## config.mk

```make
export PLATFORM = asap7
export DESIGN_NAME = plab5_mcore_resp_net_arbiter
export DESIGN_NICKNAME = d
export VERILOG_FILES = /design/src/rtl/plab5_mcore_resp_net_arbiter.sv
export SDC_FILE = /design/constraint.sdc
export NUM_CORES = 1
export LEC_CHECK = 0
export ABC_CLOCK_PERIOD_IN_PS = 220
export BUFFER_PORTS_ARGS = -buffer_cell BUFx2_ASAP7_75t_R
export CORE_ASPECT_RATIO = 1.25
export CORE_MARGIN = 2.5
export CORE_UTILIZATION = 49
export CORNER = BC
export CTS_CLUSTER_SIZE = 20
export DETAILED_ROUTE_END_ITERATION = 10
export PLACE_DENSITY = 0.84
export SLEW_MARGIN = 30
export SYNTH_ARGS = -nofsm -noshare
export SYNTH_HDL_FRONTEND = slang
export SYNTH_SLANG_ARGS = --single-unit
export TNS_END_PERCENT = 30
```

## constraint.sdc

```tcl
# times in ps, capacitances in fF
create_clock -name clk -period 220 [get_ports clk]
set_clock_uncertainty 5 [all_clocks]
set_input_delay 11 -clock clk [delete_from_list [all_inputs] [get_ports clk]]
set_output_delay 11 -clock clk [all_outputs]
set_load 2 [all_outputs]
```

## src/rtl/plab5_mcore_resp_net_arbiter.sv

```systemverilog
// Round-robin arbiter merging per-bank response messages into one network port through a one-entry output buffer.
// Optional macro PLAB5_MCORE_RESP_ARB_DOMAIN_GAP_EN inserts one idle slot on every security-domain switch.
module plab5_mcore_resp_net_arbiter #(
  parameter int unsigned p_num_reqs   = 4,
  parameter int unsigned p_ctrl_nbits = 23,
  parameter int unsigned p_data_nbits = 32
) (
  input  logic                                 clk,
  input  logic                                 reset,
  input  logic [p_num_reqs-1:0]                in_val,
  output logic [p_num_reqs-1:0]                in_rdy,
  input  logic [p_num_reqs-1:0]                in_domain,
  input  logic [p_num_reqs*p_ctrl_nbits-1:0]   in_msg_control,
  input  logic [p_num_reqs*p_data_nbits-1:0]   in_msg_data,
  output logic                                 out_val,
  input  logic                                 out_rdy,
  output logic                                 out_domain,
  output logic [p_ctrl_nbits-1:0]              out_msg_control,
  output logic [p_data_nbits-1:0]              out_msg_data
);

  localparam int unsigned PTR_W = $clog2(p_num_reqs);

  logic                    out_val_q,  out_val_d;
  logic                    out_dom_q,  out_dom_d;
  logic [p_ctrl_nbits-1:0] out_ctrl_q, out_ctrl_d;
  logic [p_data_nbits-1:0] out_data_q, out_data_d;
  logic [PTR_W-1:0]        ptr_q,      ptr_d;

`ifdef PLAB5_MCORE_RESP_ARB_DOMAIN_GAP_EN
  logic last_dom_q,  last_dom_d;
  logic have_xfer_q, have_xfer_d;
  logic gap_paid_q,  gap_paid_d;
  logic gap_c;
`endif

  logic [p_num_reqs-1:0]   grant;
  logic                    found;
  logic [PTR_W-1:0]        win_idx;
  logic [PTR_W-1:0]        scan_idx;
  logic                    sel_dom;
  logic [p_ctrl_nbits-1:0] sel_ctrl;
  logic [p_data_nbits-1:0] sel_data;
  logic                    can_load;
  logic                    load_ok;
  logic                    xfer;

  // Rotating priority scan starting at ptr_q; the index wraps by truncation.
  always_comb begin
    grant    = '0;
    found    = 1'b0;
    win_idx  = '0;
    scan_idx = '0;
    for (int k = 0; k < int'(p_num_reqs); k++) begin
      scan_idx = ptr_q + PTR_W'(k);
      if (!found && in_val[scan_idx]) begin
        found           = 1'b1;
        grant[scan_idx] = 1'b1;
        win_idx         = scan_idx;
      end
    end
  end

  // Payload mux driven by the one-hot grant.
  always_comb begin
    sel_dom  = 1'b0;
    sel_ctrl = '0;
    sel_data = '0;
    for (int i = 0; i < int'(p_num_reqs); i++) begin
      if (grant[i]) begin
        sel_dom  = in_domain[i];
        sel_ctrl = in_msg_control[i*p_ctrl_nbits +: p_ctrl_nbits];
        sel_data = in_msg_data[i*p_data_nbits +: p_data_nbits];
      end
    end
  end

  always_comb begin
    out_val_d  = out_val_q;
    out_dom_d  = out_dom_q;
    out_ctrl_d = out_ctrl_q;
    out_data_d = out_data_q;
    ptr_d      = ptr_q;
    can_load   = !out_val_q || out_rdy;
    load_ok    = !reset && can_load && found;
`ifdef PLAB5_MCORE_RESP_ARB_DOMAIN_GAP_EN
    last_dom_d  = last_dom_q;
    have_xfer_d = have_xfer_q;
    gap_paid_d  = gap_paid_q;
    // The cycle in which a domain switch is first seen is the idle GAP slot.
    gap_c       = load_ok && have_xfer_q && !gap_paid_q && (sel_dom != last_dom_q);
    xfer        = load_ok && !gap_c;
`else
    xfer        = load_ok;
`endif
    in_rdy = xfer ? grant : '0;

    if (xfer) begin
      out_val_d  = 1'b1;
      out_dom_d  = sel_dom;
      out_ctrl_d = sel_ctrl;
      out_data_d = sel_data;
      ptr_d      = win_idx + PTR_W'(1);
    end else if (out_rdy) begin
      out_val_d  = 1'b0;
    end

`ifdef PLAB5_MCORE_RESP_ARB_DOMAIN_GAP_EN
    if (xfer) begin
      last_dom_d  = sel_dom;
      have_xfer_d = 1'b1;
      gap_paid_d  = 1'b0;
    end else if (gap_c) begin
      gap_paid_d  = 1'b1;
    end
`endif
  end

  always_ff @(posedge clk) begin
    if (reset) begin
      out_val_q   <= 1'b0;
      out_dom_q   <= 1'b0;
      out_ctrl_q  <= '0;
      out_data_q  <= '0;
      ptr_q       <= '0;
`ifdef PLAB5_MCORE_RESP_ARB_DOMAIN_GAP_EN
      last_dom_q  <= 1'b0;
      have_xfer_q <= 1'b0;
      gap_paid_q  <= 1'b0;
`endif
    end else begin
      out_val_q   <= out_val_d;
      out_dom_q   <= out_dom_d;
      out_ctrl_q  <= out_ctrl_d;
      out_data_q  <= out_data_d;
      ptr_q       <= ptr_d;
`ifdef PLAB5_MCORE_RESP_ARB_DOMAIN_GAP_EN
      last_dom_q  <= last_dom_d;
      have_xfer_q <= have_xfer_d;
      gap_paid_q  <= gap_paid_d;
`endif
    end
  end

  assign out_val         = out_val_q;
  assign out_domain      = out_dom_q;
  assign out_msg_control = out_ctrl_q;
  assign out_msg_data    = out_data_q;

endmodule
```

# Word-level counts from Yosys, hierarchy flattened
# Cells that the tools add are included.
[word_totals]
reg_bits = 59
wordCells = 79
inputBits = 231
output_inout_bits = 61
[classes]
bitwise_logic = 3
magnitude_cmp = 8
n_reduce_logical = 16
n_addsub = 4
mux = 43
[op_table]
columns = ["cell", "n"]
rows = [
  ["two-way mux 32 bit", 4],
  ["two-way mux 23 bit", 4],
  ["two-way mux 4 bit", 5],
  ["two-way mux 1 bit", 18],
  ["< comparator 2 x 3 -> 1 bit, second input constant", 4],
  ["OR 4 bit", 3],
  ["logical AND 1 bit", 9],
  ["binary-select mux 1 bit (select 2 bit)", 4],
  ["demux 1 bit (select 2 bit)", 4],
  [">= comparator 2 x 1 -> 1 bit, second input constant", 4],
  ["two-way mux 2 bit", 4],
  ["zero test 1 bit", 5],
  ["adder 2 x 1 -> 2 bit, second input constant", 2],
  ["adder 2 bit, second input constant", 2],
  ["nonzero test 2 bit", 1],
  ["logical OR 1 bit", 1],
]

# Logic depth before layout (Yosys ltp)
# Gate-level depths: netlist of run 1.
[logic_depth]
depth_word = 16
mapped_depth = 9
depth_no_buf = 5

# Worst setup path before layout of run 1
# Ideal clock, no wire load.
[synth_timing]
path_type = "reg2reg"
startpoint = "register ptr_q[1]"
endpoint = "register out_ctrl_q[10] (netlist: out_msg_control[10])"
path_slack_ps = 22.6
n_path_buf = 3
period_less_slack_ps = 197.4
required_time_ps = 199.7
setup_ps = 15.3
path_stages_with_launch = 9
arrival_ps = 177.1
cell_sequence = "DFFHQNx1 > BUFx3 > INVx2 > AO21x1 > BUFx2 > BUFx2 > AO221x1 > AOI21x1 > AO221x1"
[synth_via]
elab_chain_len = 16
word_cells_on_any_way = 53
classes_between = "add/sub (3); order compare (8); mux (28); bitwise (3); reduce/logical (11)"
[synth_lines]
columns = ["item", "line", "rtl"]
rows = [
  ["start, declared", "28", "logic [PTR_W-1:0] ptr_q, ptr_d;"],
  ["start signal, assigned", "136", "ptr_q <= ptr_d;"],
  ["branches (longest 16 deep; another with < comparator 2 x 3 -> 1 bit)", "--", ""],
  ["end signal, assigned", "134", "out_ctrl_q <= out_ctrl_d;"],
  ["end, declared", "26", "logic [p_ctrl_nbits-1:0] out_ctrl_q, out_ctrl_d;"],
]
# Several ways; the timed one is not identified. The select of a mux whose other input is x is not followed.
# A chain may end at the register's enable or synchronous reset.

# Final worst setup path of run 1
[layout_timing]
startpoint = "register ptr_q[1]"
endpoint = "register out_data_q[1] (netlist: out_msg_data[1])"
[layout_via]
elab_chain_len = 16
word_cells_on_any_way = 53
classes_between = "add/sub (3); order compare (8); mux (28); bitwise (3); reduce/logical (11)"
[layout_lines]
columns = ["item", "line", "rtl"]
rows = [
  ["branches (longest 16 deep; another with < comparator 2 x 3 -> 1 bit)", "--", ""],
  ["end signal, assigned", "135", "out_data_q <= out_data_d;"],
  ["end, declared", "27", "logic [p_data_nbits-1:0] out_data_q, out_data_d;"],
]
# Several ways; the timed one is not identified. The select of a mux whose other input is x is not followed.

==> run_results.csv, run 1 <==
group,metric,value,unit
sta,finalHoldViolCount,0,
worst_setup_path,rr_worst_depth,8,
worst_setup_path,crit_required,258,ps
clocking,cts.sinks,59,
place,place.detailed.hpwl,2229,um
pwr,cellPowerDensity,13490,nW/um2
sta,finalCriticalPeriod,224.3,ps
logic_synthesis,synth_top_cells_by_area,"DFFHQNx1, AO221x1, NAND2x1",
worst_setup_path,critPathCapture,"out_msg_data[1]",
worst_setup_path,r2r-start,"ptr_q[1]",
route,routed_wl,3277,um
sta,tightest_slew,121.7,ps
final_layout,instances_no_fill,1182,
place,dpl_worst_slack,18.54,ps
logic_synthesis,yosysWarnings,1,
final_layout,area.growth.synth_to_final,48.71,%
clocking,numCtsBuffers,9,
logic_synthesis,synth_common_cells,"NAND2x1, AO221x1, BUFx2",
sta,setup_violations,8,
pwr,p_leak,65.78,nW
route,viasPerCell,7.570,
logic_synthesis,yosysSeqAreaShare,22.65,%
final_layout,drive_above_1_share,50.74,%
clocking,insertion_delay,46,ps
route,drcViolationCount,0,
global_route,overflow,0,
clocking,cts_max_level,3,
global_route,grt_start_max_net_pins,58,
logic_synthesis,synth_top_area_share,22.65,%
logic_synthesis,avgSynthCellArea,0.1191,um2
logic_synthesis,netlist_area,75.96,um2
worst_setup_path,cp-start-kind,"register",
sta,slew_headroom,61.96,%
run_status,status,"finished, violations left",
floorplan,fp.dieW,16.14,um
final_layout,antennaDiodeCount,0,
worst_setup_path,critPathKind,"register to register",
clocking,clk_path_buf_depth,2,
floorplan,placementRows,50,
sta,finalMaxSlewViolations,0,
place,dp.cells,972,
final_layout,nets,1309,
worst_setup_path,setup.worst_path.start,"ptr_q[1]",
clocking,tritoncts,"done",
route,route.vias.total,8948,
sta,fmax,4458,MHz
global_route,grt_pass1_wl,4753,um
logic_synthesis,synth_area_leader_cell,"DFFHQNx1",
logic_synthesis,synth_ff_type,"DFFHQNx1",
worst_setup_path,worstPathMaxFanout,25,
pwr,vdd_ir_drop_max,7898,uV
route,ant_nets,0,
job,maxCapViolCount,0,
worst_setup_path,cp.arrival,262,ps
logic_synthesis,synthCells,638,
logic_synthesis,ys_seq_elements,59,
floorplan,die_h,18.92,um
route,dr.pass1.iters,4,
clocking,root_buffer,"BUFx4",
route,wl_m2,839,um
route,detail_route.iter0.violations,438,
place,io_buffer_count,291,
logic_synthesis,synth_nets,869,
route,wl_m3,1474,um
route,wl_per_cell,2.772,um
floorplan,core,149.4,um2
route,wl_m4,506,um
run_status,violations,"setup timing",
sta,fin_ws,-4.317,ps
worst_setup_path,rr_endpoint,"out_msg_data[1]",
min_path,hp-class,"input port to register",
place,place.gp.congestion,0.5598,
global_route,track_usage,12.35,%
floorplan,dieArea,305.3,um2
global_route,grt_pass1_vias,8322,
worst_setup_path,rrSetupSlack,-4,ps
logic_synthesis,synth.distinct_cells,26,
logic_synthesis,synthArstFlopShare,0,%
floorplan,start_util,50.83,%
sta,rsz0062_at_grt,"true",
logic_synthesis,synth.most_common_cell,"NAND2x1",
worst_setup_path,cp-end-kind,"register",
floorplan,top_level_ports,292,
sta,period_share,102.0,%
clocking,cts.clk_slew.worst_paths,16,ps
cell usage in the layout, fill, tap and decap left out, types with 2 or more instances in the layout:
cell type	synthesis	final
AND3x1	60	60
AO221x1	112	112
AO22x1	56	56
AOI21x1	59	59
BUFx10	0	2
BUFx12	0	3
BUFx2	67	469
BUFx3	13	31
BUFx4	0	12
BUFx4f	0	2
BUFx6f	2	9
DFFHQNx1	59	58
INVx1	62	62
NAND2x1	116	114
NAND2x2	0	2
NOR2x1	3	3
OA211x2	2	2
OA21x2	7	7
OAI21x1	2	2
OR2x2	3	3
OR4x1	2	2
worst min-delay path by stage:
| stage | from | to | slack (ps) | depth (start not counted) |
|---|---|---|---|---|
| after global placement | reset | out_val | 18 | 2 |
| after CTS | in_msg_data[119] | out_msg_data[23] | 0.03 | 5 |
| final | in_msg_data[119] | out_msg_data[23] | 1 | 5 |
| after global routing | in_msg_data[121] | out_msg_data[25] | 1 | 5 |
| after detailed placement | reset | out_val | 18 | 2 |
| after floorplan | reset | out_val | 0.7 | 1 |
cells by family (layout without fill, tap and decap cells):
logic type | Yosys count | count (layout) | synth area share [%]
AO/OA/AOI/OAI | 244 | 244 | 42.74
AND/OR/NAND/NOR | 187 | 187 | 21.61
buffers and inverters | 148 | 592 | 12.99
flip-flops | 59 | 59 | 22.65
where the power goes:
group	total (mW)	switching, mW	internal [mW]	leakage [nW]
logic	0.667	0.324	0.342	54.7
clock network	0.364	0.154	0.211	1.54
registers	0.492	0.0158	0.476	9.55
worst max-delay path, cell delays in order (launching register included):
cell	delay [ps]
DFFHQNx2	54
BUFx3	18
AOI21x1	7
OA211x2	29
BUFx6f	22
NAND2x1	21
AOI21x1	9
AO221x1	24
BUFx2	14
routing by layer:
metal / GRT usage [%] / up-vias / part of all wire, %
M1: - / 3246 / -
M2: 21.91 / 4405 / 26
M3: 24.11 / 1012 / 45
M4: 4.975 / 277 / 15
M5: 9.740 / 6 / 14
M6: 0 / 2 / 0.21
M7: 0 / - / 0
layout make-up:
type                            count  area [um2]
Multi-Input combinational cell    431       49.02
Timing Repair Buffer              514       39.16
Fill cell                         744       36.48
Sequential cell                    59       17.22
Tap cell                          100       2.916
Inverter                           63       2.770
Clock buffer                       15       1.881
sequential cells by signal, indices dropped and copies added, names as in the netlist:
name	flops
out_domain	1
out_msg_control	23
out_msg_data	32
out_val	1
ptr_q	2
stage by stage:
stage | util, % | hold slack (ps) | area [um2] | total power, mW | TNS, ps
6_report | 75.59 | 1.182 | 113.0 | 1.523 | -10.89
5_1_grt | 75.59 | 0.9540 | 113.0 | 1.559 | -5.136
4_1_cts | 74.89 | 0.03354 | 111.9 | 1.505 | -11.15
3_5_place_dp | 64.10 | 17.57 | 95.79 | 1.040 | 0
3_3_place_gp | 64.10 | 17.57 | 95.79 | 1.037 | 0
2_1_floorplan | - | 0.7344 | 75.96 | 0.8631 | 0
timing repair:
item,in CTS,in global routing
setup endpoints to repair,4,28
resized for setup,14,13
hold endpoints to repair,58,0
pin swaps,0,3
setup buffers,5,8
hold buffers,179,0
cloned,4,0
Power figures use the tool's default switching activity.
==> inputs of run 2 (changes only) <==
--- a/config.mk
+++ b/config.mk
@@ -5,15 +5,16 @@
 export SDC_FILE = /design/constraint.sdc
 export NUM_CORES = 1
 export LEC_CHECK = 0
+export ABC_AREA = 1
 export ABC_CLOCK_PERIOD_IN_PS = 220
 export BUFFER_PORTS_ARGS = -buffer_cell BUFx2_ASAP7_75t_R
 export CORE_ASPECT_RATIO = 1.25
 export CORE_MARGIN = 2.5
-export CORE_UTILIZATION = 49
+export CORE_UTILIZATION = 51
 export CORNER = BC
 export CTS_CLUSTER_SIZE = 20
 export DETAILED_ROUTE_END_ITERATION = 10
-export PLACE_DENSITY = 0.84
+export PLACE_DENSITY = 0.83
 export SLEW_MARGIN = 30
 export SYNTH_ARGS = -nofsm -noshare
 export SYNTH_HDL_FRONTEND = slang
==> run_results.csv, run 2 <==
group,metric,value,unit
min_path,min_path_cells,5,
worst_setup_path,worstPathMaxFanout,6,
logic_synthesis,synth.most_common_cell,"OAI21x1",
final_layout,nets,1797,
pwr,p_leak,107.3,nW
logic_synthesis,synth_top_area_share,36.17,%
route,wl_per_cell,2.806,um
clocking,numCtsBuffers,9,
logic_synthesis,synth.distinct_cells,26,
place,dpl_worst_slack,-39.75,ps
pwr,cellPowerDensity,27920,nW/um2
min_path,hold_start,"out_rdy",
global_route,overflow,0,
worst_setup_path,rr_worst_depth,16,
logic_synthesis,yosysWarnings,1,
logic_synthesis,synth_common_cells,"OAI21x1, NAND2x1, INVx1",
route,dr.pass1.iters,4,
run_status,violations,"setup timing",
logic_synthesis,yosysSeqAreaShare,18.65,%
floorplan,start_util,52.77,%
sta,finalMaxSlewViolations,0,
route,viasPerCell,6.983,
final_layout,area.growth.synth_to_final,71.32,%
clocking,root_buffer,"BUFx4",
logic_synthesis,synth_ff_type,"DFFHQNx1",
sta,rsz0062_at_grt,"true",
global_route,track_usage,13.02,%
sta,finalHoldViolCount,0,
pwr,vdd_ir_drop_max,9968,uV
sta,tns,-3652,ps
floorplan,fp.dieW,17.03,um
logic_synthesis,avgSynthCellArea,0.1195,um2
logic_synthesis,ys_seq_elements,59,
clocking,tritoncts,"done",
route,ant_nets,0,
place,place.detailed.hpwl,2501,um
logic_synthesis,netlist_area,92.23,um2
clocking,insertion_delay,48,ps
logic_synthesis,synthCells,772,
worst_setup_path,cp-end-kind,"output port",
final_layout,drive_above_1_share,60.47,%
worst_setup_path,cp.arrival,276,ps
worst_setup_path,rrSetupSlack,-68,ps
pwr,power,4.413,mW
clocking,cts.sinks,59,
floorplan,dieArea,341.2,um2
final_layout,largest_register_ff_count,32,
final_layout,final_common_cell,"BUFx2",
final_layout,fillers,547,
worst_setup_path,rr_endpoint,"out_msg_data[5]",
floorplan,die_h,20.04,um
final_layout,antennaDiodeCount,0,
job,maxCapViolCount,0,
clocking,cts_max_level,3,
sta,setup_violations,62,
sta,finalCriticalPeriod,291.8,ps
route,detail_route.iter0.violations,144,
logic_synthesis,synth_nets,1003,
global_route,grt_pass1_vias,9798,
worst_setup_path,cp-start-kind,"register",
run_status,status,"finished, violations left",
place,place.gp.congestion,0.5825,
logic_synthesis,synth_area_leader_cell,"OAI21x1",
sta,tightest_slew,49.24,ps
clocking,cts.clk_slew.worst_paths,16,ps
sta,fmax,3427,MHz
place,io_buffer_count,291,
route,route.vias.total,11720,
floorplan,core,174.8,um2
sta,period_share,132.6,%
route,routed_wl,4711,um
floorplan,placementRows,54,
sta,slew_headroom,84.61,%
logic_synthesis,synthArstFlopShare,0,%
sta,fin_ws,-71.79,ps
min_path,hp-class,"input port to register",
global_route,grt_start_max_net_pins,21,
final_layout,fin_area,158.0,um2
route,drcViolationCount,0,
sta,hold_ws,3.443,ps
final_layout,final_cell_mix,"BUFx2, OAI21x1, NAND2x1",
global_route,grt_pass1_wl,5453,um
logic_synthesis,synth_top_cells_by_area,"OAI21x1, DFFHQNx1, NAND2x1",
floorplan,top_level_ports,292,
worst_setup_path,crit_required,204,ps
worst_setup_path,critPathKind,"register to output port",
clocking,clk_path_buf_depth,2,
place,place_area,118.0,um2
min_path,whs_endpoint,"out_val",
worst_setup_path,r2r-start,"ptr_q[0]",
run 2: changes by cell type after synthesis, moves of 5 or more:
cell	delta
NOR2x1	+16
AND3x1	-56
AOI21x1	-54
OAI21x1	+284
AO221x1	-112
BUFx2	-50
INVx1	+6
AO22x1	-56
NAND3x1	+6
NAND2x2	+61
BUFx3	-5
BUFx6f	+25
NAND2x1	+64
BUFx4f	+6
run 2: per-layer routing:
layer	track usage [%]	wire length, um	share of wire, %	vias to the layer above
M1	-	-	-	4081
M2	21.70	1114	24	5871
M3	27.25	2374	50	1338
M4	6.440	650	14	422
M5	8.218	555	12	6
M6	0	2	0.042	6
M7	0	13	0.28	-
run 2: cell families (layout without fill, tap and decap cells):
family / after synthesis / after routing / synth area share [%]
buffers and inverters: 136 / 935 / 12.39
xor gates and xnor gates: 2 / 2 / 0.3636
DFF: 59 / 59 / 18.65
AOI/OAI and AO/OA: 300 / 300 / 37.89
and+or+nand+nor: 275 / 275 / 30.70
run 2: worst max path at each step:
stage          cells past startpoint                  end  startpoint  slack [ps]
2_1_floorplan                     12  out_msg_control[10]    ptr_q[0]         -33
3_3_place_gp                      11             ptr_q[1]    ptr_q[0]         -36
3_5_place_dp                      11             ptr_q[1]    ptr_q[0]         -40
4_1_cts                           11            in_rdy[2]    ptr_q[0]         -63
5_1_grt                           14            in_rdy[3]    ptr_q[0]         -78
6_report                          14            in_rdy[3]    ptr_q[0]         -72
run 2: cell type report:
class                   count  area [um2]  area share [%]
flip-flops and latches     59       17.20           10.89
multi-input cells         577       64.52           40.83
inverters                  71       3.251           2.058
clock buffers              16       1.837           1.163
repair buffers            848       68.06           43.07
well taps                 108       3.149           1.993
run 2: worst max-delay path: stages (launching register included):
cell,delay (ps)
DFFHQNx1,48
BUFx6f,21
INVx6,8
NOR2x2,10
NOR2x1,11
NAND2x1,13
OAI21x1,14
BUFx3,16
INVx2,6
NAND2x2,9
NAND3x2,16
INVx4,7
BUFx6f,15
OA21x2,14
BUFx3,14
run 2: through the flow:
step,util [%],instances
after floorplan,-,772
after global placement,67.53,1181
after detailed placement,67.53,1181
after CTS,81.52,1470
after global routing,90.41,1679
final,90.41,1679
run 2: what timing repair did:
item                                    in CTS  in global routing
gates resized for setup                     41                  4
pin swaps                                   16                  5
cloned                                       2                  1
setup buffers                               25                  0
hold buffers                               246                208
hold endpoints to repair                    59                 56
endpoints found under the setup margin      62                 62
run 2: power breakdown:
| group | internal (mW) | switching (mW) | leakage, nW |
|---|---|---|---|
| registers | 0.733 | 0.0675 | 9.47 |
| logic | 1.35 | 1.90 | 96.4 |
| clock network | 0.197 | 0.168 | 1.45 |
==> inputs of run 3 (changes only) <==
--- a/config.mk
+++ b/config.mk
@@ -6,7 +6,7 @@
 export NUM_CORES = 1
 export LEC_CHECK = 0
 export ABC_AREA = 1
-export ABC_CLOCK_PERIOD_IN_PS = 220
+export ABC_CLOCK_PERIOD_IN_PS = 330
 export BUFFER_PORTS_ARGS = -buffer_cell BUFx2_ASAP7_75t_R
 export CORE_ASPECT_RATIO = 1.25
 export CORE_MARGIN = 2.5
==> constraint.sdc (replaced) <==
# times in ps, capacitances in fF
create_clock -name clk -period 330 [get_ports clk]
set_clock_uncertainty 5 [all_clocks]
set_input_delay 16.5 -clock clk [delete_from_list [all_inputs] [get_ports clk]]
set_output_delay 16.5 -clock clk [all_outputs]
set_load 2 [all_outputs]
==> run_results.csv, run 3 (synthesis gave the netlist of run 2 again) <==
group,metric,value,unit
run_status,violations,"setup timing",
worst_setup_path,crit_required,371,ps
route,dr.pass1.iters,4,
global_route,grt_start_max_net_pins,45,
sta,rsz0062_at_grt,"true",
clocking,insertion_delay,47,ps
final_layout,nets,1561,
worst_setup_path,cp.arrival,407,ps
global_route,grt_pass1_wl,4730,um
min_path,whs_endpoint,"out_msg_data[26]",
floorplan,die_h,20.04,um
sta,finalMaxSlewViolations,0,
clocking,cts.sinks,59,
final_layout,largest_register_ff_count,32,
sta,fmax,2731,MHz
worst_setup_path,r2r-start,"ptr_q[1]",
min_path,min_path_cells,6,
floorplan,dieArea,341.2,um2
route,detail_route.iter0.violations,129,
clocking,clk_path_buf_depth,2,
pwr,p_sw_share,45.40,%
pwr,power_frac_seq,17.9,%
sta,finalCriticalPeriod,366.2,ps
floorplan,fp.dieW,17.03,um
sta,period_share,111.0,%
worst_setup_path,rr_worst_depth,14,
worst_setup_path,cp-start-kind,"register",
final_layout,final_cell_mix,"BUFx2, OAI21x1, NAND2x1",
worst_setup_path,worstPathMaxFanout,44,
final_layout,drive_above_1_share,53.41,%
place,place.gp.congestion,0.5614,
place,dp.cells,1143,
job,maxCapViolCount,0,
global_route,grt_pass1_vias,8783,
worst_setup_path,critPathKind,"register to register",
global_route,overflow,0,
sta,tightest_slew,195.9,ps
route,viasPerCell,6.444,
final_layout,antennaDiodeCount,0,
final_layout,instances_no_fill,1443,
pwr,pwr-share-clk,11.5,%
worst_setup_path,rr_endpoint,"out_msg_data[14]",
route,ant_nets,0,
sta,setup_violations,27,
clocking,numCtsBuffers,9,
place,io_buffer_count,291,
final_layout,area.growth.synth_to_final,48.42,%
pwr,p_int,1.615,mW
floorplan,start_util,52.77,%
pwr,pwr-share-comb,70.6,%
pwr,cellPowerDensity,21610,nW/um2
route,route.vias.total,9298,
pwr,p_leak,92.81,nW
sta,fin_ws,-36.15,ps
clocking,cts_max_level,3,
final_layout,finish.utilization,78.32,%
route,drcViolationCount,0,
min_path,hold_start,"in_msg_data[122]",
sta,hold_ws,0.3014,ps
sta,slew_headroom,38.79,%
final_layout,final_common_cell,"BUFx2",
global_route,track_usage,11.05,%
pwr,p_switching,1.343,mW
clocking,root_buffer,"BUFx4",
clocking,cts.clk_slew.worst_paths,17,ps
floorplan,top_level_ports,292,
route,routed_wl,3290,um
clocking,tritoncts,"done",
floorplan,core,174.8,um2
pwr,vdd_ir_drop_max,8480,uV
min_path,hp-class,"input port to register",
pwr,power,2.959,mW
route,wl_per_cell,2.280,um
floorplan,placementRows,54,
run_status,status,"finished, violations left",
place,place.detailed.hpwl,2380,um
sta,finalHoldViolCount,0,
worst_setup_path,cp-end-kind,"register",
worst_setup_path,rrSetupSlack,-36,ps
## run 3: cell types whose count changed in the layout (fill, tap and decap cells not counted), moves of 2 or more
cell / change
BUFx2: -175
BUFx3: -33
BUFx6f: -15
BUFx12f: -9
BUFx4f: -4
AND3x2: +2
AND3x4: -2
## run 3: area by class of cell
| class | instances | area (um2) |
|---|---|---|
| Fill cell | 710 | 37.89 |
| Sequential cell | 59 | 17.22 |
| Timing Repair Buffer | 612 | 46.42 |
| Multi-Input combinational cell | 577 | 64.04 |
| Inverter | 71 | 3.251 |
| Clock buffer | 15 | 2.697 |
| Tap cell | 108 | 3.149 |
| Clock inverter | 1 | 0.1166 |
## run 3: repair_timing
action                                  in CTS  in global routing
pin swaps                                    2                  7
hold endpoints to repair                    59                 10
setup buffers                                2                  3
hold buffers                               235                 44
gates resized for setup                      3                  7
endpoints found under the setup margin       4                 44
## run 3: how the worst max path moves through the flow
stage	start	end	cells past startpoint	slack [ps]
after CTS	ptr_q[0]	in_rdy[3]	9	-5
after floorplan	ptr_q[0]	out_msg_control[10]	14	76
after detailed placement	ptr_q[1]	out_msg_data[8]	9	31
after global routing	ptr_q[0]	out_msg_data[14]	15	-35
final	ptr_q[1]	out_msg_data[14]	14	-36
after global placement	ptr_q[1]	out_msg_data[8]	9	35
## run 3: power groups by stage
stage                     Sequential (mW)  Combinational [mW]  Clock [mW]
final                               0.528                2.09       0.341
after global routing                0.533                2.17       0.351
after CTS                           0.527                1.98       0.341
after detailed placement            0.538                1.69           0
after global placement              0.536                1.68           0
after floorplan                     0.530                1.41           0
## run 3: per-stage QoR
stage	instance area (um2)	worst slack (ps)	setup TNS, ps
CTS	133.2	-4.774	-4.774
detailed placement	113.0	31.38	0
global placement	113.0	35.30	0
global route	136.9	-34.68	-469.1
finish	136.9	-36.15	-453.1
floorplan	92.23	75.50	0
## run 3: worst max-delay path, cell delays in order, from the launching register on
cell and delay [ps]:
DFFHQNx2 60, XOR2x1 26, BUFx3 18, NAND2x1 11, OAI21x1 24, NAND3x1 27, NAND2x2 9, BUFx6f 20
OAI21x1 34, NAND2x1 10, BUFx2 16, OAI21x1 8, BUFx2 16, NAND2x2 5, BUFx2 13
## run 3: metal layers
| metal | track usage, % | routed length [um] | vias to the layer above |
|---|---|---|---|
| M1 | - | - | 3609 |
| M2 | 20.31 | 903 | 4766 |
| M3 | 21.15 | 1546 | 722 |
| M4 | 5.542 | 484 | 199 |
| M5 | 7.452 | 355 | 2 |
| M6 | 0 | 0 | 0 |
| M7 | 0 | 0 | - |
